### config.mk
export PLATFORM = ihp-sg13g2
export DESIGN_NAME = warp_issue_scheduler
export DESIGN_NICKNAME = d
export VERILOG_FILES = /design/src/rtl/warp_issue_scheduler.sv
export SDC_FILE = /design/constraint.sdc
export NUM_CORES = 1
export LEC_CHECK = 0
export BUFFER_PORTS_ARGS = -buffer_cell sg13g2_buf_2
export CORE_MARGIN = 18
export CORE_UTILIZATION = 40
export CTS_CLUSTER_SIZE = 4
export DETAILED_ROUTE_END_ITERATION = 6
export GPL_ROUTABILITY_DRIVEN = 0
export PLACE_DENSITY = 0.71
export SYNTH_ARGS = -nofsm -noshare
export SYNTH_HDL_FRONTEND = slang
export SYNTH_SLANG_ARGS = --single-unit
### constraint.sdc
create_clock -name clk -period 2.9 [get_ports clk]
set_clock_uncertainty 0.15 [all_clocks]
set_input_delay 0.29 -clock clk [delete_from_list [all_inputs] [get_ports clk]]
set_output_delay 0.29 -clock clk [all_outputs]
set_load 0.01 [all_outputs]
### src/rtl/warp_issue_scheduler.sv
// ---------------------------------------------------------------------------
// warp_issue_scheduler
//   Picks one warp per cycle and presents it to the register scoreboard. If the
//   scoreboard answers ready in the same cycle, the instruction issues and the
//   warp's instruction-buffer head is popped. Selection is a loose round-robin.
//   A per-warp retry counter tracks failed ready checks. When a warp hits the
//   starvation limit, the FSM locks onto that warp until it issues or drops out.
//
// Ports
//   clk, reset     : clock, synchronous active-low reset
//   stall_i        : freezes all scheduler state; suppresses pops
//   ibufValid_i    : per-warp decoded instruction available
//   warpActive_i   : per-warp enable
//   sbReady_i      : scoreboard verdict for the current candidate (same cycle)
//   candWarp_o     : candidate warp to the scoreboard
//   candValid_o    : candidate valid to the scoreboard
//   ibufPop_o      : one-hot pop of the issued warp
//   issueValid_o   : registered, an instruction issued last cycle
//   issueWarp_o    : registered, warp issued last cycle (holds otherwise)
//   lockActive_o   : FSM is in LOCK (debug view of the state)
//   issueCnt_o     : issued-instruction count, wraps at 2^32
//
// Handshake: the candidate is offered whenever candValid_o=1. A transfer
// (issue) happens in exactly those cycles where candValid_o & sbReady_i &
// ~stall_i hold. Both sides see the same-cycle result, with no buffering.
// ---------------------------------------------------------------------------
module warp_issue_scheduler #(
  parameter int NUM_WARP     = 8,
  parameter int NUM_WARP_LOG = 3,
  parameter int STARVE_LIMIT = 15,
  parameter int CNT_W        = 4
) (
  input  logic                    clk,
  input  logic                    reset,
  input  logic                    stall_i,
  input  logic [NUM_WARP-1:0]     ibufValid_i,
  input  logic [NUM_WARP-1:0]     warpActive_i,
  input  logic                    sbReady_i,
  output logic [NUM_WARP_LOG-1:0] candWarp_o,
  output logic                    candValid_o,
  output logic [NUM_WARP-1:0]     ibufPop_o,
  output logic                    issueValid_o,
  output logic [NUM_WARP_LOG-1:0] issueWarp_o,
  output logic                    lockActive_o,
  output logic [31:0]             issueCnt_o
);

  typedef enum logic {S_SEARCH = 1'b0, S_LOCK = 1'b1} state_t;

  localparam logic [CNT_W-1:0] CNT_MAX   = {CNT_W{1'b1}};
  localparam logic [CNT_W-1:0] CNT_LIMIT = CNT_W'(STARVE_LIMIT);

  state_t                  state_q;
  logic [NUM_WARP_LOG-1:0] rr_ptr_q;
  logic [CNT_W-1:0]        retry_q [NUM_WARP];
  logic [NUM_WARP_LOG-1:0] lock_warp_q;
  logic                    issue_valid_q;
  logic [NUM_WARP_LOG-1:0] issue_warp_q;
  logic [31:0]             issue_cnt_q;

  logic [NUM_WARP-1:0]     eligible;
  logic [NUM_WARP_LOG-1:0] search_warp;
  logic                    search_found;
  logic [NUM_WARP_LOG-1:0] scan_idx;
  logic [NUM_WARP_LOG-1:0] cand;
  logic                    cand_valid;
  logic                    issue;
  logic [CNT_W-1:0]        retry_inc;

  assign eligible = ibufValid_i & warpActive_i;

  // First eligible warp at or after rr_ptr_q. NUM_WARP is a power of two, so
  // the index wraps naturally in NUM_WARP_LOG bits.
  always_comb begin
    search_found = 1'b0;
    search_warp  = rr_ptr_q;
    scan_idx     = rr_ptr_q;
    for (int i = 0; i < NUM_WARP; i++) begin
      scan_idx = rr_ptr_q + NUM_WARP_LOG'(i);
      if (!search_found && eligible[scan_idx]) begin
        search_found = 1'b1;
        search_warp  = scan_idx;
      end
    end
  end

  // While in reset, nothing is offered, so any pending candidate is dropped.
  always_comb begin
    cand       = '0;
    cand_valid = 1'b0;
    if (reset) begin
      if (state_q == S_LOCK) begin
        cand       = lock_warp_q;
        cand_valid = eligible[lock_warp_q];
      end else begin
        cand       = search_warp;
        cand_valid = search_found;
      end
    end
  end

  assign issue     = cand_valid & sbReady_i & ~stall_i;
  assign retry_inc = (retry_q[cand] == CNT_MAX) ? CNT_MAX : retry_q[cand] + CNT_W'(1);

  assign candWarp_o   = cand;
  assign candValid_o  = cand_valid;
  assign ibufPop_o    = issue ? (NUM_WARP'(1) << cand) : '0;
  assign issueValid_o = issue_valid_q;
  assign issueWarp_o  = issue_warp_q;
  assign lockActive_o = (state_q == S_LOCK);
  assign issueCnt_o   = issue_cnt_q;

  always_ff @(posedge clk) begin
    if (!reset) begin
      state_q       <= S_SEARCH;
      rr_ptr_q      <= '0;
      lock_warp_q   <= '0;
      issue_valid_q <= 1'b0;
      issue_warp_q  <= '0;
      issue_cnt_q   <= '0;
      for (int w = 0; w < NUM_WARP; w++) retry_q[w] <= '0;
    end else if (stall_i) begin
      issue_valid_q <= 1'b0;
    end else begin
      issue_valid_q <= issue;
      if (issue) begin
        issue_warp_q <= cand;
        issue_cnt_q  <= issue_cnt_q + 32'd1;
      end
      case (state_q)
        S_SEARCH: begin
          if (issue) begin
            rr_ptr_q      <= cand + NUM_WARP_LOG'(1);
            retry_q[cand] <= '0;
          end else if (cand_valid) begin
            rr_ptr_q      <= cand + NUM_WARP_LOG'(1);
            retry_q[cand] <= retry_inc;
            if (retry_inc == CNT_LIMIT) begin
              lock_warp_q <= cand;
              state_q     <= S_LOCK;
            end
          end
        end
        S_LOCK: begin
          // A refused ready keeps the lock and leaves the counter saturated.
          if (issue) begin
            rr_ptr_q             <= lock_warp_q + NUM_WARP_LOG'(1);
            retry_q[lock_warp_q] <= '0;
            state_q              <= S_SEARCH;
          end else if (!eligible[lock_warp_q]) begin
            retry_q[lock_warp_q] <= '0;
            state_q              <= S_SEARCH;
          end
        end
        default: state_q <= S_SEARCH;
      endcase
    end
  end

endmodule

After elaboration in Yosys (flattened, before gate mapping)
Memories as Yosys holds them, arrays and structs flattened.
Index checks and enable logic that the tools add are counted.

operators by class
  add/subtract/negate cells = 11
  $lt $le $gt $ge = 9
  eq/ne operators = 4
  shift-type cells = 1
  mux-type cells = 79
  bitwise logic cells = 9
  reduce and logical (&&, ||, !) cells = 20

operators with widths
  operator               count
  $mux 1                 48
  $mux 3                 14
  $lt 3x4->1 const B     9
  $add 32x1->32 const B  1
  $bmux 1 s3             9
  $mux 4                 5
  $add 3x3->3 const B    4
  $add 3x1->3 const B    3
  $and 8x8->8            1
  $eq 4x4->1 const B     2
  $mux 8                 1
  $reduce_or 4->1        2
  $shl 1x3->8 const A    1
  $logic_and 1x1->1      7
  $logic_not 1->1        7
  $add 3x2->3 const B    2
  $pmux 3 s2             1
  $reduce_and 5->1       1
  $add 4x1->4 const B    1
  $not 1->1              4
  $ne 3x3->1 const B     1
  $reduce_and 3->1       1
  $and 1x1->1            2
  $ne 2x1->1 const B     1
  other kinds (4)        5

storage, ports and cells
  flip-flop bits (word level) = 43
  RAM bits = 32
  input port bits = 20
  memories = 1

memory list
  memory   words  bits a word  rd ports  clocked after Yosys merged registers in  write ports  line  text
  retry_q  8      4            1         0                                        8            55    logic [CNT_W-1:0] retry_q [NUM_WARP];

Longest topological paths before layout
Gate-level depths: netlist of run 1.

  word-level depth = 38
  gate-level depth with buffers = 21
  gate-level depth less buffers = 16

Worst setup path before layout of run 1
Ideal clock, no wire load.

  kind = input -> register
  from = in warpActive_i[6]
  to = reg lock_warp_q[2]
  library setup time = 122 ps
  arrival time = 2538 ps
  data required time = 2628 ps
  path slack = 89 ps
  stages on the path = 19
  buffers on the path = 5
  path through = and2_1 buf_2 a221oi_1 a22oi_1 nor4_2 and2_1 buf_8 a221oi_1 a221oi_1 buf_2 nor2_2 a21oi_2 buf_8 a221oi_1 nor4_2 and3_1 buf_8 mux2_1 nor2_1

on the way
  cells in the longest elaborated chain, start to end = 32
  elaborated cells between the ends (all ways) = 61
  those cells by class = add/sub: 1; eq/ne: 2; mux: 38; bitwise: 4; reduce/logical: 15; memory: 1

RTL lines
  what                                       line  text
  from (decl)                                37    input logic [NUM_WARP-1:0] warpActive_i,
  $and 8x8->8 (*)                            70    assign eligible = ibufValid_i & warpActive_i;
  $bmux 1 s3                                 80    if (!search_found && eligible[scan_idx]) begin
  $mux 1 (implied by the code)               80
  $mux 1                                     80
  $logic_not 1->1                            80
  $logic_and 1x1->1                          80
  $mux 1                                     80
  $logic_not 1->1                            80
  [17 not listed]                            --
  $mux 3 (*)                                 92    if (state_q == S_LOCK) begin
  $mux 3 (*)                                 91    if (reset) begin
  net candWarp_o[0]                          39    output logic [NUM_WARP_LOG-1:0] candWarp_o,
  $mem_v2 8x4 (*)                            --
  $add 4x1->4 or $eq 4x4->1 (tied branches)  103   assign retry_inc = (retry_q[cand] == CNT_MAX) ? CNT_MAX : retry_q[cand] + CNT_W'(1);
  $mux 4 (*)                                 103
  $eq 4x4->1 (*)                             138   if (retry_inc == CNT_LIMIT) begin
  $reduce_and 5->1 (no line) (*)             --
  to (signal assigned)                       139   lock_warp_q <= cand;
  to (decl)                                  56    logic [NUM_WARP_LOG-1:0] lock_warp_q;

The timed path passes the listed nets; every way through them passes the cells marked *. The select of a mux whose other input is x is not followed.
A chain may end at the register's enable or synchronous reset.

==> reports/results.txt, run 1 <==
Status: finished with violations
Failing checks: fanout limit, setup timing
H-tree levels: 4
Synth warn: 1
Largest net degree at the start of global routing: 17
Gr usage total: 7.84%
Worst-Skew Late Latency: 0.29 ns
DRT Pass-1 Iters: 5
Die height: 191 um
Largest stage delay on the critical path: 0.28 ns
Post-synth cell types: 38
Share of the synthesized area in the top cell type: 38.2%
Min cycle time layout: 2.97 ns
Gr ovfl total: 0
CP Launch Point: rr_ptr_q[0]
Top cells by area, synth: dfrbpq_1 38%, mux4_1 5.6%, nor2_1 5.2%, mux2_1 4.7%, nand2_1 4.7%
Slowest cell on the critical path: mux4_1
DR vias/cell: 5.75
Tap cells: 0
Most used DFF post-synth: dfrbpq_1
Final HPWL DP: 16800 um
Pwr Density: 284 nW/um^2
Share of layout cells above drive strength 1: 19.6%
Most common cell after layout, fill and taps aside: buf_1
Port bufs: 68
CP bufs+invs: 5
Max Slew Vio Count: 0
First-pass GRT wire length: 33400 um
Via count: 5332
Layout area overhead: 33.9%
Die Area: 36500 sq um
Hold Crit Class: input pin to flip-flop
Setup TNS Final: -0.958 ns
Initial Utilization: 41.1%
Filler Cells Inserted: 1327
Max-fanout violation count: 1
Average cell area after synthesis: 15.4 sq um
Initial DRC Count: 272
Layout Nets: 945
Setup crit start kind: flip-flop
Ant diodes: 0
Root buffer selected by CTS: buf_8
Max cap viols: 0
RSZ-0062 raised after global routing: true
Power, Total: 3.65 mW
FP Rows: 40
Leak pwr: 733 nW
Most frequent cells in the layout: 147 x buf_1, 96 x buf_2, 75 x tiehi, 72 x dfrbpq_1, 63 x nor2_1
CP required: 2.91 ns
End point of the critical path: retry_q[4][0]
Die W: 191 um
Final Non-Filler Cells: 928
Initial antenna violation count: 0
Clock Path Buffers: 2
Fin. Hold Viols: 0
Core area: 23400 sq um
CTS tree: done
Mapped Area: 9610 sq um
Relative slew slack: 90.3%
Max Freq: 337 MHz
Synth area leader: dfrbpq_1
Vias in the first global route: 5260
Placed Cells: 877
Clock sink count: 75
Critical path depth in cells: 18
Drt total wl: 21500 um
Fin crit share: 102%
Residual DRC: 0
Post-synthesis register bit count: 75
Pre-CTS WS: -0.143 ns
Post-synthesis sequential area ratio: 38.2%
Final setup viols: 30
TritonCTS buffer count: 17
End-of-flow core utilization: 55.1%
Setup WS post-layout: -0.0663 ns
FF-to-FF End: retry_q[4][0]
Worst slew pin tran: 0.244 ns
Reg2Reg Setup Slack: -0.07 ns
Cell chain of the critical path: buf_8 -> buf_2 -> mux2_1 -> mux4_1 -> a21oi_2 -> a21oi_1 -> o21ai_1 -> mux2_1 -> and2_2 -> buf_1 -> mux2_1 -> a221oi_1 -> nor4_2 -> and3_1 -> buf_2 -> a21oi_2 -> buf_8 -> o21ai_1
Worst-path clk slew: 0.03 ns
Number of top-level pins: 69
Crit-path max FO: 8
Worst Path Arrival: 2.97 ns
WS Path Type: flip-flop to flip-flop
Synthesized instance count: 625
DRT antenna net count: 0
Length in cells of the worst reg-to-reg path: 18
CTS Hold Bufs: 0
WL per Instance: 23.1 um
Crit. End Element: flip-flop
CP top delay family: multiplexers
Max IR drop VDD: 12.9 mV
Worst r2r src: rr_ptr_q[0]
CP dominant cell by count: mux2_1
-- worst min-delay path by stage --
| stage | startpoint | endpoint | slack (ns) | cells after the start |
|---|---|---|---|---|
| 2_1_floorplan | retry_q[2][0] | retry_q[2][0] | 0.12 | 2 |
| 3_3_place_gp | retry_q[5][0] | retry_q[5][0] | 0.13 | 2 |
| 3_5_place_dp | retry_q[0][0] | retry_q[0][0] | 0.14 | 2 |
| 4_1_cts | reset | issueCnt_o[15] | 0.09 | 2 |
| 5_1_grt | reset | issueCnt_o[15] | 0.10 | 2 |
| 6_report | reset | issueCnt_o[15] | 0.09 | 2 |
-- per-layer routing --
metal / part of all wire [%] / routed length [um] / up-vias / GRT usage, %
Metal5: 0 / 0 / - / 0
Metal2: 54 / 11600 / 2384 / 20.1
Metal4: 4.2 / 897 / 0 / 0.159
Metal3: 42 / 8940 / 158 / 12.0
Metal1: - / - / 2790 / -
-- synth_stat cells, drive strengths merged (13+ instances only) --
library cell / n
nand2: 64
nand3: 45
and2: 33
nor2: 70
buf: 55
o21ai: 45
a21oi: 33
mux2: 25
xnor2: 26
inv: 18
mux4: 14
a22oi: 24
dfrbpq: 75
a21o: 13
-- flip-flops by register name, indices dropped and copies added, names as in the netlist --
| register | cells |
|---|---|
| issueCnt_o | 32 |
| rr_ptr_q | 3 |
| issueValid_o | 1 |
| lock_warp_q | 3 |
| lockActive_o | 1 |
| issueWarp_o | 3 |
| retry_q | 32 |
-- through the flow --
| step | instance area, sq um | hold slack (ns) |
|---|---|---|
| after floorplan | 10100 | 0.121 |
| after global placement | 11500 | 0.132 |
| after detailed placement | 11500 | 0.140 |
| after CTS | 12500 | 0.0903 |
| after global routing | 12900 | 0.101 |
| final | 12900 | 0.0933 |
-- logic make-up after synthesis --
kind of cell | Yosys count | share of synthesized area (%)
simple gates | 275 | 25.2
compound gates | 125 | 13.5
flops | 75 | 38.2
buf+inv | 73 | 7.08
mux | 39 | 10.3
xor+xnor | 37 | 5.59
other cells | 1 | 0.0756
-- repair_timing --
| item | in CTS | in global routing |
|---|---|---|
| endpoints found under the setup margin | 43 | 53 |
| setup buffers | 11 | 24 |
| resized for setup | 21 | 48 |
| cloned | 0 | 0 |
| pin swaps | 12 | 37 |
-- report_power, final --
part           switching [mW]  total (mW)  internal [mW]
Sequential             0.0166        1.46           1.44
Clock                   0.342        1.17          0.829
Combinational           0.528        1.02          0.493
Total                   0.887        3.65           2.76
-- layout make-up --
cell class	count	area (sq um)	share of cell area [%]
clock inverters	5	27.2	0.212
flip-flops and latches	75	3680	28.6
tie cells	75	544	4.23
repair buffers	262	2370	18.4
clock buffers	17	749	5.82
multi-input cells	476	5390	41.9
inverters	18	107	0.832
(Power assumes the default switching activity.)
==> run 2: changes to the inputs <==
--- a/constraint.sdc
+++ b/constraint.sdc
@@ -4,2 +4,2 @@
 set_output_delay 0.29 -clock clk [all_outputs]
-set_load 0.01 [all_outputs]
+set_load 0.02 [all_outputs]
==> reports/results.txt, run 2 (synthesis results as in run 1) <==
DRT Pass-1 Iters: 5
Die height: 191 um
Min cycle time layout: 3.00 ns
Clock power frac: 31.3%
Max Freq: 333 MHz
Initial DRC Count: 356
First-pass GRT wire length: 34200 um
CTS Hold Bufs: 0
Cell chain of the critical path: buf_1 -> nor2b_2 -> a221oi_1 -> a22oi_1 -> buf_1 -> nor4_2 -> and2_2 -> a221oi_1 -> a221oi_1 -> buf_2 -> buf_8 -> nand2_1 -> o21ai_1 -> a221oi_1 -> nor4_2 -> and3_2 -> buf_2 -> mux2_1 -> nor2_1
Placed cell area: 11600 sq um
Root buffer selected by CTS: buf_8
Worst slew pin tran: 0.255 ns
CP dominant cell by count: a221oi_1
Setup WS post-layout: -0.104 ns
Crit. End Element: flip-flop
Worst Path Arrival: 3.01 ns
Logic gate share of total power: 29.9%
Net switching power: 0.918 mW
Worst-path clk slew: 0.03 ns
Status: finished with violations
Layout Nets: 964
Largest net degree at the start of global routing: 17
WS Path Type: flip-flop to flip-flop
Final setup viols: 36
Sw frac: 24.5%
Leak pwr: 726 nW
Final HPWL DP: 17000 um
Hold Crit Class: flip-flop to flip-flop
Gr ovfl total: 0
Sequential Power Share: 38.7%
Filler Cells Inserted: 1311
TritonCTS buffer count: 17
Metal3 routed WL: 8870 um
H-tree levels: 4
DRT antenna net count: 0
Crit-path max FO: 7
Max-fanout violation count: 1
WL per Instance: 23.7 um
Residual DRC: 0
Failing checks: fanout limit, setup timing
Internal: 2.83 mW
Metal2 Routed Length: 12400 um
CP required: 2.91 ns
Drt total wl: 22500 um
Most common cell after layout, fill and taps aside: buf_1
Relative slew slack: 89.8%
RSZ-0062 raised after global routing: true
Final instance area: 13100 sq um
Ant diodes: 0
Most frequent cells in the layout: 155 x buf_1, 105 x buf_2, 75 x tiehi, 74 x dfrbpq_1, 59 x nor2_1
CTS tree: done
End-of-flow core utilization: 55.9%
Hold WS: 0.145 ns
Clock sink count: 75
DR vias/cell: 5.83
Slowest cell on the critical path: and3_2
Number of top-level pins: 69
Largest stage delay on the critical path: 0.23 ns
Tap cells: 0
Port bufs: 68
Gr usage total: 8.02%
Multi-input logic area: 5420 sq um
Die Area: 36500 sq um
Power, Total: 3.75 mW
Setup crit start kind: flip-flop
Layout area overhead: 35.9%
Fin. Hold Viols: 0
Worst-Skew Late Latency: 0.29 ns
Via count: 5520
Reg area: 3680 sq um
Initial Utilization: 41.1%
Max cap viols: 0
Core area: 23400 sq um
Pwr Density: 287 nW/um^2
FP Rows: 40
Vias in the first global route: 5225
Fin crit share: 104%
Max Slew Vio Count: 0
Clock Path Buffers: 2
Die W: 191 um
Max IR drop VDD: 3.46 mV
Share of layout cells above drive strength 1: 21.2%
Initial antenna violation count: 0
Routed wl Metal4: 1200 um
-- run 2: worst paths after layout --
check	end	cells after the start	slack, ns	start
setup / recovery	lock_warp_q[2]	19	-0.10	rr_ptr_q[0]
hold / removal	retry_q[0][0]	2	0.15	retry_q[0][0]
setup reg to reg	lock_warp_q[2]	19	-0.10	rr_ptr_q[0]
hold reg to reg	retry_q[0][0]	2	0.15	retry_q[0][0]
-- run 2: critical path, delay by kind of cell, from the launching register on --
kind	cells	cell delay, ns
buf+inv	5	0.50
simple gates	7	0.97
mux	1	0.16
compound gates	6	0.88
flops	1	0.21
-- run 2: per-stage QoR --
step / cells / setup TNS (ns) / worst slack, ns
3_3_place_gp: 885 / -1.10 / -0.0672
3_5_place_dp: 885 / -2.33 / -0.112
6_report: 947 / -1.13 / -0.104
5_1_grt: 947 / -6.94 / -0.250
4_1_cts: 924 / 0 / 0.00359
2_1_floorplan: 699 / 0 / 0.0714
-- run 2: what timing repair did --
action	CTS	global route
cloned	0	0
setup buffers	17	29
hold endpoints to repair	0	0
resized for setup	12	68
pin swaps	2	40
endpoints found under the setup margin	43	59
-- run 2: area by class of cell --
| class | count | share of cell area, % |
|---|---|---|
| Clock buffer | 17 | 5.74 |
| Clock inverter | 5 | 0.209 |
| Inverter | 18 | 0.820 |
| Multi-Input combinational cell | 476 | 41.5 |
| Sequential cell | 75 | 28.2 |
| Tie cell | 75 | 4.17 |
| Timing Repair Buffer | 281 | 19.4 |
-- run 2: metal layers --
| layer | GRT usage (%) | part of all wire, % | up-vias |
|---|---|---|---|
| Metal1 | - | - | 2827 |
| Metal2 | 21.5 | 55 | 2477 |
| Metal3 | 11.7 | 39 | 212 |
| Metal4 | 0 | 5.4 | 4 |
| Metal5 | 0 | 0.13 | - |
-- run 2: power by group through the flow --
| stage | registers, mW | logic, mW | clock network (mW) |
|---|---|---|---|
| after floorplan | 1.46 | 0.580 | 0 |
| after global placement | 1.46 | 0.873 | 0 |
| after detailed placement | 1.46 | 0.881 | 0 |
| after CTS | 1.45 | 0.938 | 1.19 |
| after global routing | 1.45 | 1.20 | 1.23 |
| final | 1.45 | 1.12 | 1.17 |
==> run 3: changes to the inputs <==
--- a/config.mk
+++ b/config.mk
@@ -8,2 +8,4 @@
 export BUFFER_PORTS_ARGS = -buffer_cell sg13g2_buf_2
+export CELL_PAD_IN_SITES_DETAIL_PLACEMENT = 1
+export CELL_PAD_IN_SITES_GLOBAL_PLACEMENT = 1
 export CORE_MARGIN = 18
@@ -13,3 +15,3 @@
 export GPL_ROUTABILITY_DRIVEN = 0
-export PLACE_DENSITY = 0.71
+export PLACE_DENSITY = 0.84
 export SYNTH_ARGS = -nofsm -noshare
==> constraint.sdc (replaced) <==
create_clock -name clk -period 2.9 [get_ports clk]
set_clock_uncertainty 0.15 [all_clocks]
set_input_delay 0.58 -clock clk [delete_from_list [all_inputs] [get_ports clk]]
set_output_delay 0.58 -clock clk [all_outputs]
set_load 0.02 [all_outputs]
==> reports/results.txt, run 3 (synthesis results as in run 1) <==
Status: finished with violations
Failing checks: fanout limit, setup timing
Gr usage total: 12.7%
Most common cell after layout, fill and taps aside: buf_1
Gr ovfl total: 0
DRT Pass-1 Iters: 5
Internal: 3.02 mW
Sw frac: 29.4%
RSZ-0062 raised after global routing: true
Vias in the first global route: 6643
Number of top-level pins: 69
H-tree levels: 4
Hold Crit Class: flip-flop to flip-flop
DR vias/cell: 6.85
Clock Path Buffers: 2
Min cycle time layout: 3.59 ns
Die W: 191 um
TritonCTS buffer count: 17
Clock power frac: 28.5%
Relative slew slack: 82.7%
Clock sink count: 75
Initial DRC Count: 841
Final setup viols: 59
Root buffer selected by CTS: buf_8
Pwr Density: 299 nW/um^2
First-pass GRT wire length: 51700 um
Multi-input logic area: 5520 sq um
Crit. End Element: flip-flop
CTS tree: done
Layout area overhead: 48.5%
Layout Nets: 1062
CP required: 2.90 ns
Die Area: 36500 sq um
Logic gate share of total power: 37.4%
Port bufs: 68
Net switching power: 1.25 mW
Worst slew pin tran: 0.435 ns
Crit-path max FO: 6
Worst-path clk slew: 0.03 ns
Pre-CTS WS: -0.746 ns
DRT antenna net count: 0
Residual DRC: 0
Leak pwr: 542 nW
WS Path Type: input pin to flip-flop
Tap cells: 0
Fin crit share: 124%
Via count: 7157
Max cap viols: 0
Max Freq: 278 MHz
Setup crit start kind: input pin
Setup TNS Final: -29.16 ns
WL per Instance: 37.6 um
Ant diodes: 0
Max Slew Vio Count: 0
FP Rows: 40
Share of layout cells above drive strength 1: 24.2%
Fin. Hold Viols: 0
Sequential Power Share: 34.1%
Initial antenna violation count: 0
Max-fanout violation count: 1
Initial Utilization: 41.1%
Max IR drop VDD: 7.45 mV
Reg area: 3680 sq um
Die height: 191 um
Drt total wl: 39300 um
Worst Path Arrival: 3.59 ns
Core area: 23400 sq um
Worst-Skew Late Latency: 0.30 ns
Largest net degree at the start of global routing: 17
Filler Cells Inserted: 1642
Most frequent cells in the layout: 227 x buf_1, 105 x buf_2, 75 x tiehi, 74 x dfrbpq_1, 51 x nor2_1
Setup WS post-layout: -0.693 ns
Final HPWL DP: 21600 um
-- run 3: changes by cell type in the layout (fill, tap and decap cells not counted), sizes merged --
cell	change
buf	+98
-- run 3: metal layers --
layer | track usage (%) | vias to the layer above | wire [um] | share of wire (%)
Metal1 | - | 3016 | - | -
Metal2 | 34.8 | 3515 | 19800 | 50
Metal3 | 16.5 | 616 | 14000 | 36
Metal4 | 1.87 | 10 | 5390 | 14
Metal5 | 0 | - | 65 | 0.17
-- run 3: worst paths after layout --
kind                   from       endpoint  slack [ns]  cells past startpoint
min reg2reg   retry_q[0][0]  retry_q[0][0]        0.16                      2
max reg2reg     rr_ptr_q[2]  retry_q[6][2]       -0.66                     22
min           retry_q[0][0]  retry_q[0][0]        0.16                      2
max          ibufValid_i[2]  retry_q[6][2]       -0.69                     23
-- run 3: cell type report --
type | instances | area share (%)
clock inverter | 5 | 0.191
multi-input combinational | 476 | 38.7
tie | 75 | 3.81
timing repair buffer | 379 | 25.5
sequential | 75 | 25.8
clock buffer | 17 | 5.25
inverter | 18 | 0.826
-- run 3: stage by stage --
step / hold slack [ns] / cells / util [%] / total power [mW] / area, sq um
after floorplan: 0.121 / 699 / - / 2.05 / 10200
after global placement: 0.139 / 921 / 51.1 / 2.35 / 11900
after detailed placement: 0.147 / 921 / 51.1 / 2.40 / 11900
after CTS: 0.156 / 1013 / 58.6 / 3.89 / 13700
after global routing: 0.180 / 1045 / 61.1 / 4.40 / 14300
final: 0.155 / 1045 / 61.1 / 4.27 / 14300
-- run 3: power groups by stage --
| stage | clock network [mW] | logic (mW) | registers, mW |
|---|---|---|---|
| after floorplan | 0 | 0.587 | 1.46 |
| after global placement | 0 | 0.889 | 1.46 |
| after detailed placement | 0 | 0.942 | 1.46 |
| after CTS | 1.20 | 1.23 | 1.45 |
| after global routing | 1.28 | 1.67 | 1.46 |
| final | 1.22 | 1.60 | 1.46 |
-- run 3: worst max-delay path, stage by stage --
cell and delay (ns):
buf_2 0.06, buf_2 0.09, nand2_2 0.09, buf_2 0.12, mux4_1 0.26, buf_1 0.10
o21ai_1 0.19, inv_1 0.13, a221oi_1 0.30, a221oi_1 0.15, buf_2 0.15, nor2_2 0.12
a21oi_2 0.07, buf_8 0.11, buf_1 0.08, a22oi_1 0.16, buf_1 0.13, a21oi_2 0.10
nand3b_1 0.09, nand3b_1 0.14, buf_2 0.15, buf_1 0.08, o21ai_1 0.12
-- run 3: timing repair --
item	4_1_cts	5_1_grt
hold buffers	0	0
pin swaps	35	55
resized for setup	75	73
setup buffers	72	52
hold endpoints to repair	0	0
endpoints found under the setup margin	48	70
